$ cat src/rtl/alu_pkg.sv
// Shared constants and types for the RV32I ALU issue path: ALU opcode encodings,
// major opcodes, funct7 values and the registered EXE bundle layout.
package alu_pkg;

    localparam logic [3:0] ALU_ADD  = 4'b0000;
    localparam logic [3:0] ALU_SUB  = 4'b1000;
    localparam logic [3:0] ALU_SLL  = 4'b0001;
    localparam logic [3:0] ALU_SLT  = 4'b0010;
    localparam logic [3:0] ALU_SLTU = 4'b0011;
    localparam logic [3:0] ALU_XOR  = 4'b0100;
    localparam logic [3:0] ALU_SRL  = 4'b0101;
    localparam logic [3:0] ALU_SRA  = 4'b1101;
    localparam logic [3:0] ALU_OR   = 4'b0110;
    localparam logic [3:0] ALU_AND  = 4'b0111;

    localparam logic [6:0] OPC_OP     = 7'b0110011;
    localparam logic [6:0] OPC_OP_IMM = 7'b0010011;
    localparam logic [6:0] OPC_LUI    = 7'b0110111;
    localparam logic [6:0] OPC_AUIPC  = 7'b0010111;

    localparam logic [6:0] F7_BASE = 7'b0000000;
    localparam logic [6:0] F7_ALT  = 7'b0100000;

    typedef struct packed {
        logic [3:0]  opc;
        logic        sel_pc;
        logic [31:0] pc;
        logic [31:0] reg1;
        logic [31:0] src2;
        logic [4:0]  rd;
        logic        rd_we;
        logic        illegal;
    } exe_bundle_t;

    // alt selects the SUB/SRA variant; it only matters for funct3 000 and 101.
    function automatic logic [3:0] alu_opc(input logic [2:0] funct3, input logic alt);
        logic [3:0] opc;
        case (funct3)
            3'b000:  opc = alt ? ALU_SUB : ALU_ADD;
            3'b001:  opc = ALU_SLL;
            3'b010:  opc = ALU_SLT;
            3'b011:  opc = ALU_SLTU;
            3'b100:  opc = ALU_XOR;
            3'b101:  opc = alt ? ALU_SRA : ALU_SRL;
            3'b110:  opc = ALU_OR;
            default: opc = ALU_AND;
        endcase
        return opc;
    endfunction

endpackage

$ cat src/rtl/alu_ctrl_decoder.sv
// Combinational decode of OP, OP-IMM, LUI and AUIPC into ALU control and operands.
// Anything else is flagged illegal and given a harmless ADD with a zero second operand.
module alu_ctrl_decoder
    import alu_pkg::*;
(
    input  logic [31:0] instr,
    input  logic [31:0] reg1,
    input  logic [31:0] reg2,
    output logic [3:0]  opc,
    output logic        sel_pc,
    output logic [31:0] reg1_sel,
    output logic [31:0] src2,
    output logic [4:0]  rd,
    output logic        rd_we,
    output logic        illegal
);

    logic [6:0]  opcode;
    logic [2:0]  funct3;
    logic [6:0]  funct7;
    logic [31:0] imm_i;
    logic [31:0] imm_u;
    logic        legal;

    assign opcode = instr[6:0];
    assign funct3 = instr[14:12];
    assign funct7 = instr[31:25];
    assign imm_i  = {{20{instr[31]}}, instr[31:20]};
    assign imm_u  = {instr[31:12], 12'b0};

    always_comb begin
        opc      = ALU_ADD;
        sel_pc   = 1'b0;
        reg1_sel = reg1;
        src2     = '0;
        rd       = instr[11:7];
        legal    = 1'b0;
        case (opcode)
            OPC_OP: begin
                legal = (funct7 == F7_BASE) ||
                        ((funct7 == F7_ALT) && (funct3 == 3'b000 || funct3 == 3'b101));
                opc   = alu_opc(funct3, funct7 == F7_ALT);
                src2  = reg2;
            end
            OPC_OP_IMM: begin
                // Shift immediates keep their upper bits; the ALU only looks at src2[4:0].
                opc  = alu_opc(funct3, (funct3 == 3'b101) && (funct7 == F7_ALT));
                src2 = imm_i;
                case (funct3)
                    3'b001:  legal = (funct7 == F7_BASE);
                    3'b101:  legal = (funct7 == F7_BASE) || (funct7 == F7_ALT);
                    default: legal = 1'b1;
                endcase
            end
            OPC_LUI: begin
                legal    = 1'b1;
                reg1_sel = '0;
                src2     = imm_u;
            end
            OPC_AUIPC: begin
                legal  = 1'b1;
                sel_pc = 1'b1;
                src2   = imm_u;
            end
            default: legal = 1'b0;
        endcase
        if (!legal) begin
            opc    = ALU_ADD;
            sel_pc = 1'b0;
            src2   = '0;
        end
        rd_we   = legal;
        illegal = !legal;
    end

endmodule

$ cat src/rtl/alu_issue_stage.sv
// ID->EXE issue stage: decodes one instruction and holds the ALU bundle in a
// single-entry pipeline register with flush.
module alu_issue_stage
    import alu_pkg::*;
#(
    parameter int XLEN = 32
) (
    input  logic            clk,
    input  logic            rst_n,
    input  logic            id_valid,
    output logic            id_ready,
    input  logic [31:0]     id_instr,
    input  logic [XLEN-1:0] id_pc,
    input  logic [XLEN-1:0] id_reg1,
    input  logic [XLEN-1:0] id_reg2,
    input  logic            flush,
    input  logic            exe_ready,
    output logic            exe_valid_r,
    output logic [3:0]      exe_alu_opc_r,
    output logic            exe_sel_pc_r,
    output logic [XLEN-1:0] exe_pc_r,
    output logic [XLEN-1:0] exe_reg1_r,
    output logic [XLEN-1:0] exe_src2_r,
    output logic [4:0]      exe_rd_r,
    output logic            exe_rd_we_r,
    output logic            exe_illegal_r
);

    // Handshake: a transfer happens on a rising edge where valid && ready. id_ready
    // is high when the register is empty or EXE drains it in the same cycle, so a
    // stalled bundle never moves and a draining one is replaced without a bubble.
    logic        exe_valid_d, exe_valid_q;
    exe_bundle_t bundle_d, bundle_q;
    exe_bundle_t dec_bundle;
    logic        accept;

    alu_ctrl_decoder u_decoder (
        .instr    (id_instr),
        .reg1     (id_reg1),
        .reg2     (id_reg2),
        .opc      (dec_bundle.opc),
        .sel_pc   (dec_bundle.sel_pc),
        .reg1_sel (dec_bundle.reg1),
        .src2     (dec_bundle.src2),
        .rd       (dec_bundle.rd),
        .rd_we    (dec_bundle.rd_we),
        .illegal  (dec_bundle.illegal)
    );
    assign dec_bundle.pc = id_pc;

    assign id_ready = !exe_valid_q || exe_ready;
    assign accept   = id_valid && id_ready;

    always_comb begin
        exe_valid_d = exe_valid_q;
        if (flush) begin
            exe_valid_d = 1'b0;
        end else if (id_ready) begin
            exe_valid_d = id_valid;
        end
        bundle_d = bundle_q;
        if (accept && !flush) begin
            bundle_d = dec_bundle;
        end
    end

    always_ff @(posedge clk or negedge rst_n) begin
        if (!rst_n) begin
            exe_valid_q <= 1'b0;
            bundle_q    <= '0;
        end else begin
            exe_valid_q <= exe_valid_d;
            bundle_q    <= bundle_d;
        end
    end

    assign exe_valid_r   = exe_valid_q;
    assign exe_alu_opc_r = bundle_q.opc;
    assign exe_sel_pc_r  = bundle_q.sel_pc;
    assign exe_pc_r      = bundle_q.pc;
    assign exe_reg1_r    = bundle_q.reg1;
    assign exe_src2_r    = bundle_q.src2;
    assign exe_rd_r      = bundle_q.rd;
    assign exe_rd_we_r   = bundle_q.rd_we;
    assign exe_illegal_r = bundle_q.illegal;

endmodule

$ cat config.mk
export PLATFORM = ihp-sg13g2
export DESIGN_NAME = alu_issue_stage
export DESIGN_NICKNAME = d
export VERILOG_FILES = /design/src/rtl/alu_pkg.sv /design/src/rtl/alu_ctrl_decoder.sv /design/src/rtl/alu_issue_stage.sv
export SDC_FILE = /design/constraint.sdc
export NUM_CORES = 1
export LEC_CHECK = 0
export BUFFER_PORTS_ARGS = -buffer_cell sg13g2_buf_2
export CAP_MARGIN = 40
export CORE_MARGIN = 20
export CORE_UTILIZATION = 48
export DETAILED_ROUTE_END_ITERATION = 8
export PLACE_DENSITY = 0.84
export SLEW_MARGIN = 20
export SYNTH_ARGS = -nofsm -noshare
export SYNTH_HDL_FRONTEND = slang
export SYNTH_SLANG_ARGS = --single-unit
$ cat constraint.sdc
create_clock -name clk -period 1.65 [get_ports clk]
set_clock_uncertainty 0.15 [all_clocks]
set_input_delay 0.0825 -clock clk [delete_from_list [all_inputs] [get_ports clk]]
set_output_delay 0.0825 -clock clk [all_outputs]
set_load 0.01 [all_outputs]
==> reports/results.ini, run 1 <==
[outcome]
status=finished with violations
violations=max-fanout violations

[yosys]
synth.area.top_cells=dfrbpq_1 62%, mux2_1 8.1%, a21oi_1 5.6%
synth_top_cell_area_share_pct=62.5
synth_compound_area_share_pct=14.3
ys_warn_count=1
avgSynthCellArea_um2=19.5
synth_xor_area_share_pct=0
synth_top_area_cell=dfrbpq_1
ys_seq_area_share_pct=62.5
synth_area_mm2=0.00855
synth-simple-area-share_pct=8.83
synthCells=438
synth-seq-cells=109
synth_comb_area_leader=compound AO/OA/AOI/OAI gates
syn-num-nets=571
synthMuxAreaShare_pct=8.07
synth.distinct_cells=27

[global_routing]
busiest_layer=Metal2
grt_max_degree=17
metal2_usage_pct=34.0
grt-ovfl-total=0
grt_util_metal3_pct=17.4
use_metal4_pct=2.06
grt_pass1_wl_mm=42.3
grt_antenna_before_repair=0
grt_usage_pct=12.8
grt_pass1_vias=5233

[floorplanning]
fp.dieW_um=173
io_pins=243
dieArea_mm2=0.0301
tap_cells=0
coreArea_mm2=0.0171
fp-row-count=34
start_util_pct=50.0
fp.dieH_um=173

[cts]
clock-root-buffer=buf_4
clkTransAtPathRegs_ns=0.04
numClockSinks=109
cts_tree=done
post_cts.repair.setup_buffers=0
htree_levels=4
insertion_delay_ns=0.34
cts_buffer_depth=2
cts_buffers=17

[final_layout]
num_antenna_cells=0
fin_nets=995
layout_common_cells=254 x buf_2, 136 x dlygate4sd3_1, 109 x dfrbpq_1
syn_to_final_growth_pct=58.2
fillers=606
layout_commonest_cell=buf_2
drive_above_1_share_pct=32.0
finalNonFillerCells=863

[route]
antenna_left=0
wl_per_cell_um=33.6
drc_errors=0
drt_iter0_drc=404
finalWirelength_mm=29.0
drtPass1Iterations=4
via_per_inst=6.08
via_count=5243

[pwr]
power.leakage_nw=366
ir_drop_uv=7510
p_per_area_mw_per_mm2=471

[timing]
relSlewSlack_pct=90.2
fmax_ghz=0.622
setup_tns_ns=0
slew_viol_final=0
finalHoldViolCount=0
drv_fanout=1
grt_setup_unrepaired=no
layout_min_cycle_time_ns=1.61
max_slew.worst_pin.slew_ns=0.247
period_share_pct=97.4
setup_viol=0

[worst_setup_path]
slowest_delay_ns=0.40
cp.arrival_ns=1.67
cp_max_fo=7
crit_type=input pin to flop
path_cells=dlygate4sd3_1, buf_2, buf_1, buf_2, buf_2, buf_2, nor2_1, a21oi_1, dlygate4sd3_1, o21ai_1
cp_common_cell=buf_2
end_kind=flop
crit_slowest_cell=dlygate4sd3_1
startpoint_type=input pin
worstPathRequired_ns=1.71

[placed_design]
dp.cells=707
gp_congestion=0.643
port_buffers=242
dp_hpwl_mm=18.9

[hold_path]
hp-class=input pin to flop

[flow_run]
cap_viol_max_count=0

repair_timing:
action / in CTS / in global routing
resized for setup: 0 / 8
endpoints found under the hold margin: 114 / 0
setup endpoints to repair: 0 / 10
hold buffers: 136 / 0
final timing paths:
| kind | start | to | slack (ns) | cells after the start |
|---|---|---|---|---|
| max | id_instr[2] | exe_src2_r[17]$_DFFE_PN0P_ | 0.04 | 10 |
| min in group asynchronous | rst_n | exe_src2_r[9]$_DFFE_PN0P_ | 0.20 | 2 |
| min reg2reg | exe_alu_opc_r[2]$_DFFE_PN0P_ | exe_alu_opc_r[2]$_DFFE_PN0P_ | 0.13 | 2 |
| max reg2reg | exe_valid_r$_DFFE_PN0P_ | exe_src2_r[26]$_DFFE_PN0P_ | 0.09 | 8 |
| min | id_instr[5] | exe_sel_pc_r$_DFFE_PN0P_ | 0.07 | 5 |
| max in group asynchronous | rst_n | exe_valid_r$_DFFE_PN0P_ | 0.62 | 4 |
worst max-delay path: cells and delay by family:
family	cells	cell delay, ns
AO/OA/AOI/OAI	2	0.13
AND/OR/NAND/NOR	1	0.07
buffers and inverters	7	1.37
per-layer routing:
metal,vias to the layer above,routed length (um)
Metal1,2428,-
Metal2,2504,15000
Metal3,304,11400
Metal4,7,2500
Metal5,-,38
cell type report:
class | instances | area [um2] | area share [%]
Timing Repair Buffer | 438 | 4880 | 36.1
Multi-Input combinational cell | 255 | 2670 | 19.7
Inverter | 41 | 223 | 1.65
Clock buffer | 17 | 392 | 2.90
Clock inverter | 3 | 16.3 | 0.121
Sequential cell | 109 | 5340 | 39.5
power breakdown:
| part | switching (mW) | internal (mW) |
|---|---|---|
| clock | 0.625 | 0.738 |
| combinational | 0.449 | 0.567 |
| sequential | 0.104 | 3.88 |
cells by family after synthesis:
family	count (synthesis)
compound gates	127
buf+inv	74
flops	109
mux	38
simple gates	90
Yosys cell counts (all sizes together):
cell    instances
dfrbpq        109
nand3           1
nand2b          5
nor4            2
or4             1
a22oi          32
o21ai          39
nand4           2
nor2           21
nor2b           2
a221oi          1
a21o            2
buf            33
mux2           38
nand3b          1
and2           14
nor3            1
a21oi          53
or3             1
nand2          39
inv            41
metrics by stage:
stage / hold slack (ns) / worst slack, ns / area [um2] / util (%) / total power [mW]
floorplan: -0.0148 / 0.416 / 8550 / - / 4.30
global placement: 0.0589 / 0.240 / 10900 / 63.6 / 4.73
detailed placement: 0.0763 / 0.169 / 10900 / 63.6 / 4.76
CTS: 0.0370 / 0.0501 / 13500 / 79.0 / 6.31
global route: 0.0696 / 0.00551 / 13500 / 79.1 / 6.56
finish: 0.0718 / 0.0430 / 13500 / 79.1 / 6.36
registers in the layout, summed over array words and instances (netlist names):
register       count
exe_rd_we_r        1
exe_valid_r        1
exe_alu_opc_r      4
exe_pc_r          32
exe_rd_r           5
exe_reg1_r        32
exe_illegal_r      1
exe_sel_pc_r       1
exe_src2_r        32
Power figures use the tool's default switching activity.
==> run 2: changes to the inputs <==
--- a/config.mk
+++ b/config.mk
@@ -5,12 +5,14 @@
 export SDC_FILE = /design/constraint.sdc
 export NUM_CORES = 1
 export LEC_CHECK = 0
+export ABC_AREA = 1
 export BUFFER_PORTS_ARGS = -buffer_cell sg13g2_buf_2
 export CAP_MARGIN = 40
 export CORE_MARGIN = 20
-export CORE_UTILIZATION = 48
+export CORE_UTILIZATION = 49
 export DETAILED_ROUTE_END_ITERATION = 8
 export PLACE_DENSITY = 0.84
+export REMOVE_ABC_BUFFERS = 1
 export SLEW_MARGIN = 20
 export SYNTH_ARGS = -nofsm -noshare
 export SYNTH_HDL_FRONTEND = slang
==> run 2 against run 1 <==
Net effect:
- the run ends with max-fanout violations, negative setup slack unresolved
- first-iteration DRC count rose by 29%
- non-clock buffer count rose by 21
- clock power barely moved
- hold slack got worse by 0.054 ns
- critical path type unchanged
- largest cell class unchanged
==> reports/results.ini, run 2 <==
[worst_setup_path]
cp.arrival_ns=1.73  ; was 1.67 ns
end_kind=flop  ; unchanged
worstPathRequired_ns=1.72  ; was 1.71 ns
startpoint_type=input pin  ; unchanged
cp_max_fo=6  ; was 7
crit_type=input pin to flop  ; unchanged

[placed_design]
dp.cells=817  ; was 707
gp_congestion=0.598  ; was 0.643
dp_hpwl_mm=20.2  ; was 18.9 mm
port_buffers=242  ; unchanged

[cts]
insertion_delay_ns=0.33  ; was 0.34 ns
clkTransAtPathRegs_ns=0.04  ; about the same
clock-root-buffer=buf_4  ; unchanged
cts_tree=done  ; unchanged
cts_buffer_depth=2  ; unchanged
numClockSinks=109  ; unchanged
htree_levels=4  ; unchanged
cts_buffers=17  ; unchanged

[global_routing]
metal2_usage_pct=34.3  ; was 34.0%
use_metal4_pct=1.56  ; was 2.06%
grt_util_metal3_pct=16.1  ; was 17.4%
grt_max_degree=17  ; unchanged
grt_pass1_vias=5447  ; was 5233
grt_usage_pct=12.4  ; was 12.8%
grt-ovfl-total=0  ; unchanged
grt_antenna_before_repair=0  ; unchanged
busiest_layer=Metal2  ; unchanged
grt_pass1_wl_mm=42.3  ; about the same

[final_layout]
finalNonFillerCells=981  ; was 863
layout_common_cells=253 x buf_2, 138 x dlygate4sd3_1, 130 x nand2_1  ; was 254 x buf_2, 136 x dlygate4sd3_1, 109 x dfrbpq_1
num_antenna_cells=0  ; unchanged
fin_nets=1113  ; was 995
drive_above_1_share_pct=29.3  ; was 32.0%
layout_commonest_cell=buf_2  ; unchanged
syn_to_final_growth_pct=55.6  ; was 58.2%

[timing]
finalWorstSetupSlack_ns=-0.0132  ; was 0.0430 ns
period_share_pct=101  ; was 97.4%
relSlewSlack_pct=89.8  ; was 90.2%
slew_viol_final=0  ; unchanged
layout_min_cycle_time_ns=1.66  ; was 1.61 ns
fmax_ghz=0.601  ; was 0.622 GHz
max_slew.worst_pin.slew_ns=0.256  ; was 0.247 ns
finalHoldViolCount=0  ; unchanged
whs_ns=0.0177  ; was 0.0718 ns
setup_viol=1  ; was 0
drv_fanout=1  ; unchanged

[yosys]
avgSynthCellArea_um2=17.1  ; was 19.5 um2
synth_commonest_cells=132 x nand2_1, 109 x dfrbpq_1, 93 x nand3_1, 53 x inv_1, 47 x o21ai_1  ; was 109 x dfrbpq_1, 53 x a21oi_1, 41 x inv_1, 39 x nand2_1, 39 x o21ai_1
synth_top_cell_area_share_pct=58.2  ; was 62.5%
synth_area_mm2=0.00918  ; was 0.00855 mm2
synth.area.top_cells=dfrbpq_1 58%, nand2_1 10%, nand3_1 9.2%  ; was dfrbpq_1 62%, mux2_1 8.1%, a21oi_1 5.6%
synth_top_area_cell=dfrbpq_1  ; unchanged
ys_seq_area_share_pct=58.2  ; was 62.5%
synth_top_flop_cell=dfrbpq_1  ; unchanged
ys_warn_count=1  ; unchanged
synth-seq-cells=109  ; unchanged
synthCells=537  ; was 438
synth.distinct_cells=22  ; was 27
synth.most_common_cell=nand2_1  ; was dfrbpq_1

[route]
via_per_inst=5.82  ; was 6.08
wl_metal2_mm=16.0  ; was 15.0 mm
via_count=5709  ; was 5243
wl_metal4_mm=2.29  ; was 2.50 mm
finalWirelength_mm=29.8  ; was 29.0 mm
drc_errors=0  ; unchanged
drt_iter0_drc=522  ; was 404
drtPass1Iterations=5  ; was 4
antenna_left=0  ; unchanged
wl_metal3_mm=11.5  ; was 11.4 mm
wl_per_cell_um=30.4  ; was 33.6 um

[floorplanning]
tap_cells=0  ; unchanged
fp.dieW_um=177  ; was 173 um
coreArea_mm2=0.0180  ; was 0.0171 mm2
fp-row-count=35  ; was 34
start_util_pct=50.9  ; was 50.0%
fp.dieH_um=177  ; was 173 um
dieArea_mm2=0.0313  ; was 0.0301 mm2
io_pins=243  ; unchanged

[pwr]
p_per_area_mw_per_mm2=441  ; was 471 mW/mm2
ir_drop_uv=13300  ; was 7510 uV
power.leakage_nw=384  ; was 366 nW

[outcome]
status=finished with violations  ; unchanged
violations=max-fanout violations, negative setup slack  ; was max-fanout violations

[hold_path]
hp-class=input pin to flop  ; unchanged

[flow_run]
cap_viol_max_count=0  ; unchanged

## run 2: cells by family after synthesis
| family | share of synthesized area, % |
|---|---|
| flops | 58.2 |
| simple gates | 22.2 |
| compound gates | 4.94 |
| mux | 7.31 |
| buf+inv | 7.39 |
## run 2: per-stage QoR
step                      setup TNS [ns]  worst slack, ns  power (mW)  util, %  cell area [um2]
after global placement                 0            0.291        4.68     64.0            11600
after floorplan                  -134.22            -1.67        4.26        -             8810
after CTS                              0           0.0131        6.25     78.7            14200
after detailed placement               0            0.245        4.71     64.0            11600
final                            -0.0132          -0.0132        6.29     79.2            14300
after global routing             -0.0722          -0.0503        6.48     79.2            14300
## run 2: final timing paths
check | from | to | slack, ns | cells past startpoint
min reg2reg | exe_src2_r[6]$_DFFE_PN0P_ | exe_src2_r[6]$_DFFE_PN0P_ | 0.15 | 2
min in group asynchronous | rst_n | exe_pc_r[2]$_DFFE_PN0P_ | 0.20 | 2
max in group asynchronous | rst_n | exe_reg1_r[26]$_DFFE_PN0P_ | 0.61 | 4
max reg2reg | exe_valid_r$_DFFE_PN0P_ | exe_src2_r[0]$_DFFE_PN0P_ | 0.15 | 8
min | id_valid | exe_src2_r[7]$_DFFE_PN0P_ | 0.02 | 7
max | id_instr[5] | exe_src2_r[7]$_DFFE_PN0P_ | -0.01 | 10
## run 2: routing by layer
layer,up-vias,part of all wire (%)
Metal1,2715,-
Metal2,2708,54
Metal3,282,39
Metal4,4,7.7
Metal5,-,0.060
## run 2: area by class of cell
type	instances	area, um2
sequential	109	5340
timing repair buffer	459	5050
fill	652	3750
multi-input combinational	337	3170
clock buffer	17	392
inverter	56	316
clock inverter	3	16.3
## run 2: timing repair
action                                  in CTS  in global routing
setup buffers                                0                  6
resized for setup                            0                 11
hold buffers                               137                  1
endpoints found under the hold margin      110                  2
endpoints found under the setup margin       0                 10
## run 2: critical path, stage by stage
cell and delay, ns:
dlygate4sd3_1 0.36, buf_2 0.09, nor3_2 0.12, nor2b_2 0.20, buf_4 0.15, nand2_1 0.09
o21ai_1 0.08, dlygate4sd3_1 0.42, nand3_1 0.08, nand2_1 0.04
## run 2: power breakdown
group	total [mW]	switching, mW	internal, mW
Combinational	0.947	0.422	0.525
Clock	1.37	0.628	0.737
Sequential	3.98	0.105	3.88
==> run 3: changes to the inputs <==
--- a/config.mk
+++ b/config.mk
@@ -11,6 +11,7 @@
 export CORE_MARGIN = 20
 export CORE_UTILIZATION = 49
 export DETAILED_ROUTE_END_ITERATION = 8
+export GPL_TIMING_DRIVEN = 0
 export PLACE_DENSITY = 0.84
 export REMOVE_ABC_BUFFERS = 1
 export SLEW_MARGIN = 20
==> run 3 against run 2 <==
Net effect:
- the flow finishes with violations (max-fanout violations)
- clock power increased by 4%
- hold slack improved by 0.053 ns
- sequential share of layout area increased by 0.19 points
- setup slack improved by 0.098 ns
- non-clock buffer count decreased by 8
- cell count decreased by 0.82%
- routed wire length increased by 9.0%
- combinational power about the same
- first-iteration DRC count decreased by 2.5%
- global-route usage increased by 0.97 points
- core utilization decreased by 0.39 points
- highest routed layer is now Metal4
==> reports/results.ini, run 3 (synthesis gave the netlist of run 2 again) <==
[outcome]
status=finished with violations  ; unchanged
violations=max-fanout violations  ; was max-fanout violations, negative setup slack

[route]
via_per_inst=6.09  ; was 5.82
wl_metal3_mm=12.6  ; was 11.5 mm
drtPass1Iterations=5  ; unchanged
drc_errors=0  ; unchanged
wl_metal4_mm=2.83  ; was 2.29 mm
finalWirelength_mm=32.5  ; was 29.8 mm
wl_per_cell_um=33.4  ; was 30.4 um
drt_iter0_drc=509  ; was 522
wl_metal2_mm=17.1  ; was 16.0 mm
via_count=5925  ; was 5709
antenna_left=0  ; unchanged

[pwr]
swShare_pct=19.3  ; was 18.4%
combPwrFrac_pct=14.9  ; was 15.1%
ir_drop_uv=5460  ; was 13300 uV
p_seq_share_pct=62.8  ; was 63.2%
power.leakage_nw=386  ; was 384 nW
power.switching_mw=1.23  ; was 1.16 mW
p_clk_share_pct=22.3  ; was 21.7%
p_int_mw=5.12  ; was 5.14 mW
p_per_area_mw_per_mm2=447  ; was 441 mW/mm2

[final_layout]
fin_nets=1105  ; was 1113
fillers=665  ; was 652
ff_latch_area_mm2=0.00534  ; unchanged
syn_to_final_growth_pct=54.8  ; was 55.6%
num_antenna_cells=0  ; unchanged
drive_above_1_share_pct=29.8  ; was 29.3%
multi_input_area_mm2=0.00317  ; about the same
layout_commonest_cell=buf_2  ; unchanged
utilization_pct=78.8  ; was 79.2%
layout_common_cells=257 x buf_2, 136 x dlygate4sd3_1, 131 x nand2_1  ; was 253 x buf_2, 138 x dlygate4sd3_1, 130 x nand2_1

[timing]
setup_tns_ns=0  ; was -0.0132 ns
fmax_ghz=0.639  ; was 0.601 GHz
finalHoldViolCount=0  ; unchanged
grt_setup_unrepaired=no
layout_min_cycle_time_ns=1.56  ; was 1.66 ns
relSlewSlack_pct=90.0  ; was 89.8%
drv_fanout=1  ; unchanged
period_share_pct=94.8  ; was 101%
max_slew.worst_pin.slew_ns=0.251  ; was 0.256 ns
whs_ns=0.0711  ; was 0.0177 ns
setup_viol=0  ; was 1
slew_viol_final=0  ; unchanged

[worst_setup_path]
startpoint=id_instr[5]  ; unchanged
cp_max_fo=8  ; was 6
critical_path.top_delay_family=buffers and inverters  ; unchanged
worstPathRequired_ns=1.71  ; was 1.72 ns
cp_common_cell=buf_2
crit_type=input pin to flop  ; unchanged
slowest_delay_ns=0.37  ; was 0.42 ns
worstReg2RegStart=exe_valid_r$_DFFE_PN0P_  ; unchanged
startpoint_type=input pin  ; unchanged
end_kind=flop  ; unchanged
cp.arrival_ns=1.63  ; was 1.73 ns
crit_slowest_cell=dlygate4sd3_1  ; unchanged
path_cells=buf_2, nor3_2, nor2b_2, buf_2, nand2_1, buf_1, buf_2, nand3_1, dlygate4sd3_1, nand3_1, nand2_1  ; was dlygate4sd3_1, buf_2, nor3_2, nor2b_2, buf_4, nand2_1, o21ai_1, dlygate4sd3_1, nand3_1, nand2_1
cp.buffers_inverters=5  ; was 4

[floorplanning]
coreArea_mm2=0.0180  ; unchanged
start_util_pct=50.9  ; unchanged
io_pins=243  ; unchanged
fp.dieH_um=177  ; unchanged
fp.dieW_um=177  ; unchanged
tap_cells=0  ; unchanged
fp-row-count=35  ; unchanged
dieArea_mm2=0.0313  ; unchanged

[global_routing]
grt_antenna_before_repair=0  ; unchanged
grt_pass1_wl_mm=45.8  ; was 42.3 mm
grt_pass1_vias=5685  ; was 5447
grt-ovfl-total=0  ; unchanged
grt_usage_pct=13.4  ; was 12.4%
grt_max_degree=17  ; unchanged

[placed_design]
gp_congestion=0.582  ; was 0.598
dp_hpwl_mm=20.6  ; was 20.2 mm
port_buffers=242  ; unchanged

[cts]
clkTransAtPathRegs_ns=0.04  ; about the same
cts_buffers=17  ; unchanged
cts_tree=done  ; unchanged
clock-root-buffer=buf_4  ; unchanged
htree_levels=4  ; unchanged
insertion_delay_ns=0.33  ; about the same
cts_buffer_depth=2  ; unchanged
numClockSinks=109  ; unchanged

[hold_path]
hp-class=input pin to flop  ; unchanged
hold_start=flush  ; was id_valid

[flow_run]
cap_viol_max_count=0  ; unchanged

## run 3: cell types whose count changed in the layout (fill, tap and decap cells not counted)
cell,delta
buf_1,-11
buf_2,+4
buf_4,+1
dlygate4sd3_1,-2
inv_1,+1
inv_4,-1
nand2_1,+1
nand2_2,-1
## run 3: power groups by stage
stage / registers [mW] / clock network [mW] / logic [mW]
floorplan: 4.04 / 0 / 0.221
global placement: 3.99 / 0 / 0.691
detailed placement: 3.99 / 0 / 0.717
CTS: 3.96 / 1.40 / 0.895
global route: 4.00 / 1.52 / 1.00
finish: 3.99 / 1.42 / 0.945
## run 3: worst paths after layout
| path | endpoint | slack (ns) | depth (start not counted) |
|---|---|---|---|
| max | exe_src2_r[17]$_DFFE_PN0P_ | 0.09 | 11 |
| min reg2reg | exe_alu_opc_r[3]$_DFFE_PN0P_ | 0.14 | 2 |
| max in group asynchronous | exe_pc_r[13]$_DFFE_PN0P_ | 0.52 | 5 |
| max reg2reg | exe_pc_r[28]$_DFFE_PN0P_ | 0.09 | 7 |
| min in group asynchronous | exe_src2_r[22]$_DFFE_PN0P_ | 0.17 | 3 |
| min | exe_src2_r[21]$_DFFE_PN0P_ | 0.07 | 6 |
## run 3: metal layers
metal | part of all wire [%] | vias to the layer above | global-route usage (%)
Metal1 | - | 2704 | -
Metal3 | 39 | 392 | 17.7
Metal2 | 53 | 2829 | 37.2
Metal5 | 0 | - | 0
Metal4 | 8.7 | 0 | 1.07
## run 3: tightest hold or removal path: cells and delay by family
family / cells / cell delay [ns]
buffers and inverters: 2 / 0.20
and+or+nand+nor: 4 / 0.22
## run 3: cell type report
| type | count | share of cell area, % |
|---|---|---|
| repair buffers | 451 | 35.1 |
| flip-flops and latches | 109 | 37.6 |
| multi-input cells | 337 | 22.3 |
| clock buffers | 17 | 2.76 |
| clock inverters | 3 | 0.115 |
| inverters | 56 | 2.18 |
## run 3: what timing repair did
| action | 4_1_cts | 5_1_grt |
|---|---|---|
| hold buffers | 136 | 0 |
| pin swaps | 0 | 1 |
| endpoints found under the hold margin | 107 | 0 |
| gates resized for setup | 6 | 14 |
| setup endpoints to repair | 40 | 60 |
| setup buffers | 0 | 2 |
## run 3: metrics by stage
step / power (mW) / worst slack, ns / cells / cell area (um2)
2_1_floorplan: 4.26 / -1.67 / 502 / 8810
3_3_place_gp: 4.68 / -2.64 / 744 / 11000
3_5_place_dp: 4.71 / -0.347 / 819 / 11600
4_1_cts: 6.26 / 0.00685 / 975 / 14200
5_1_grt: 6.52 / 0.0180 / 973 / 14200
6_report: 6.35 / 0.0851 / 973 / 14200
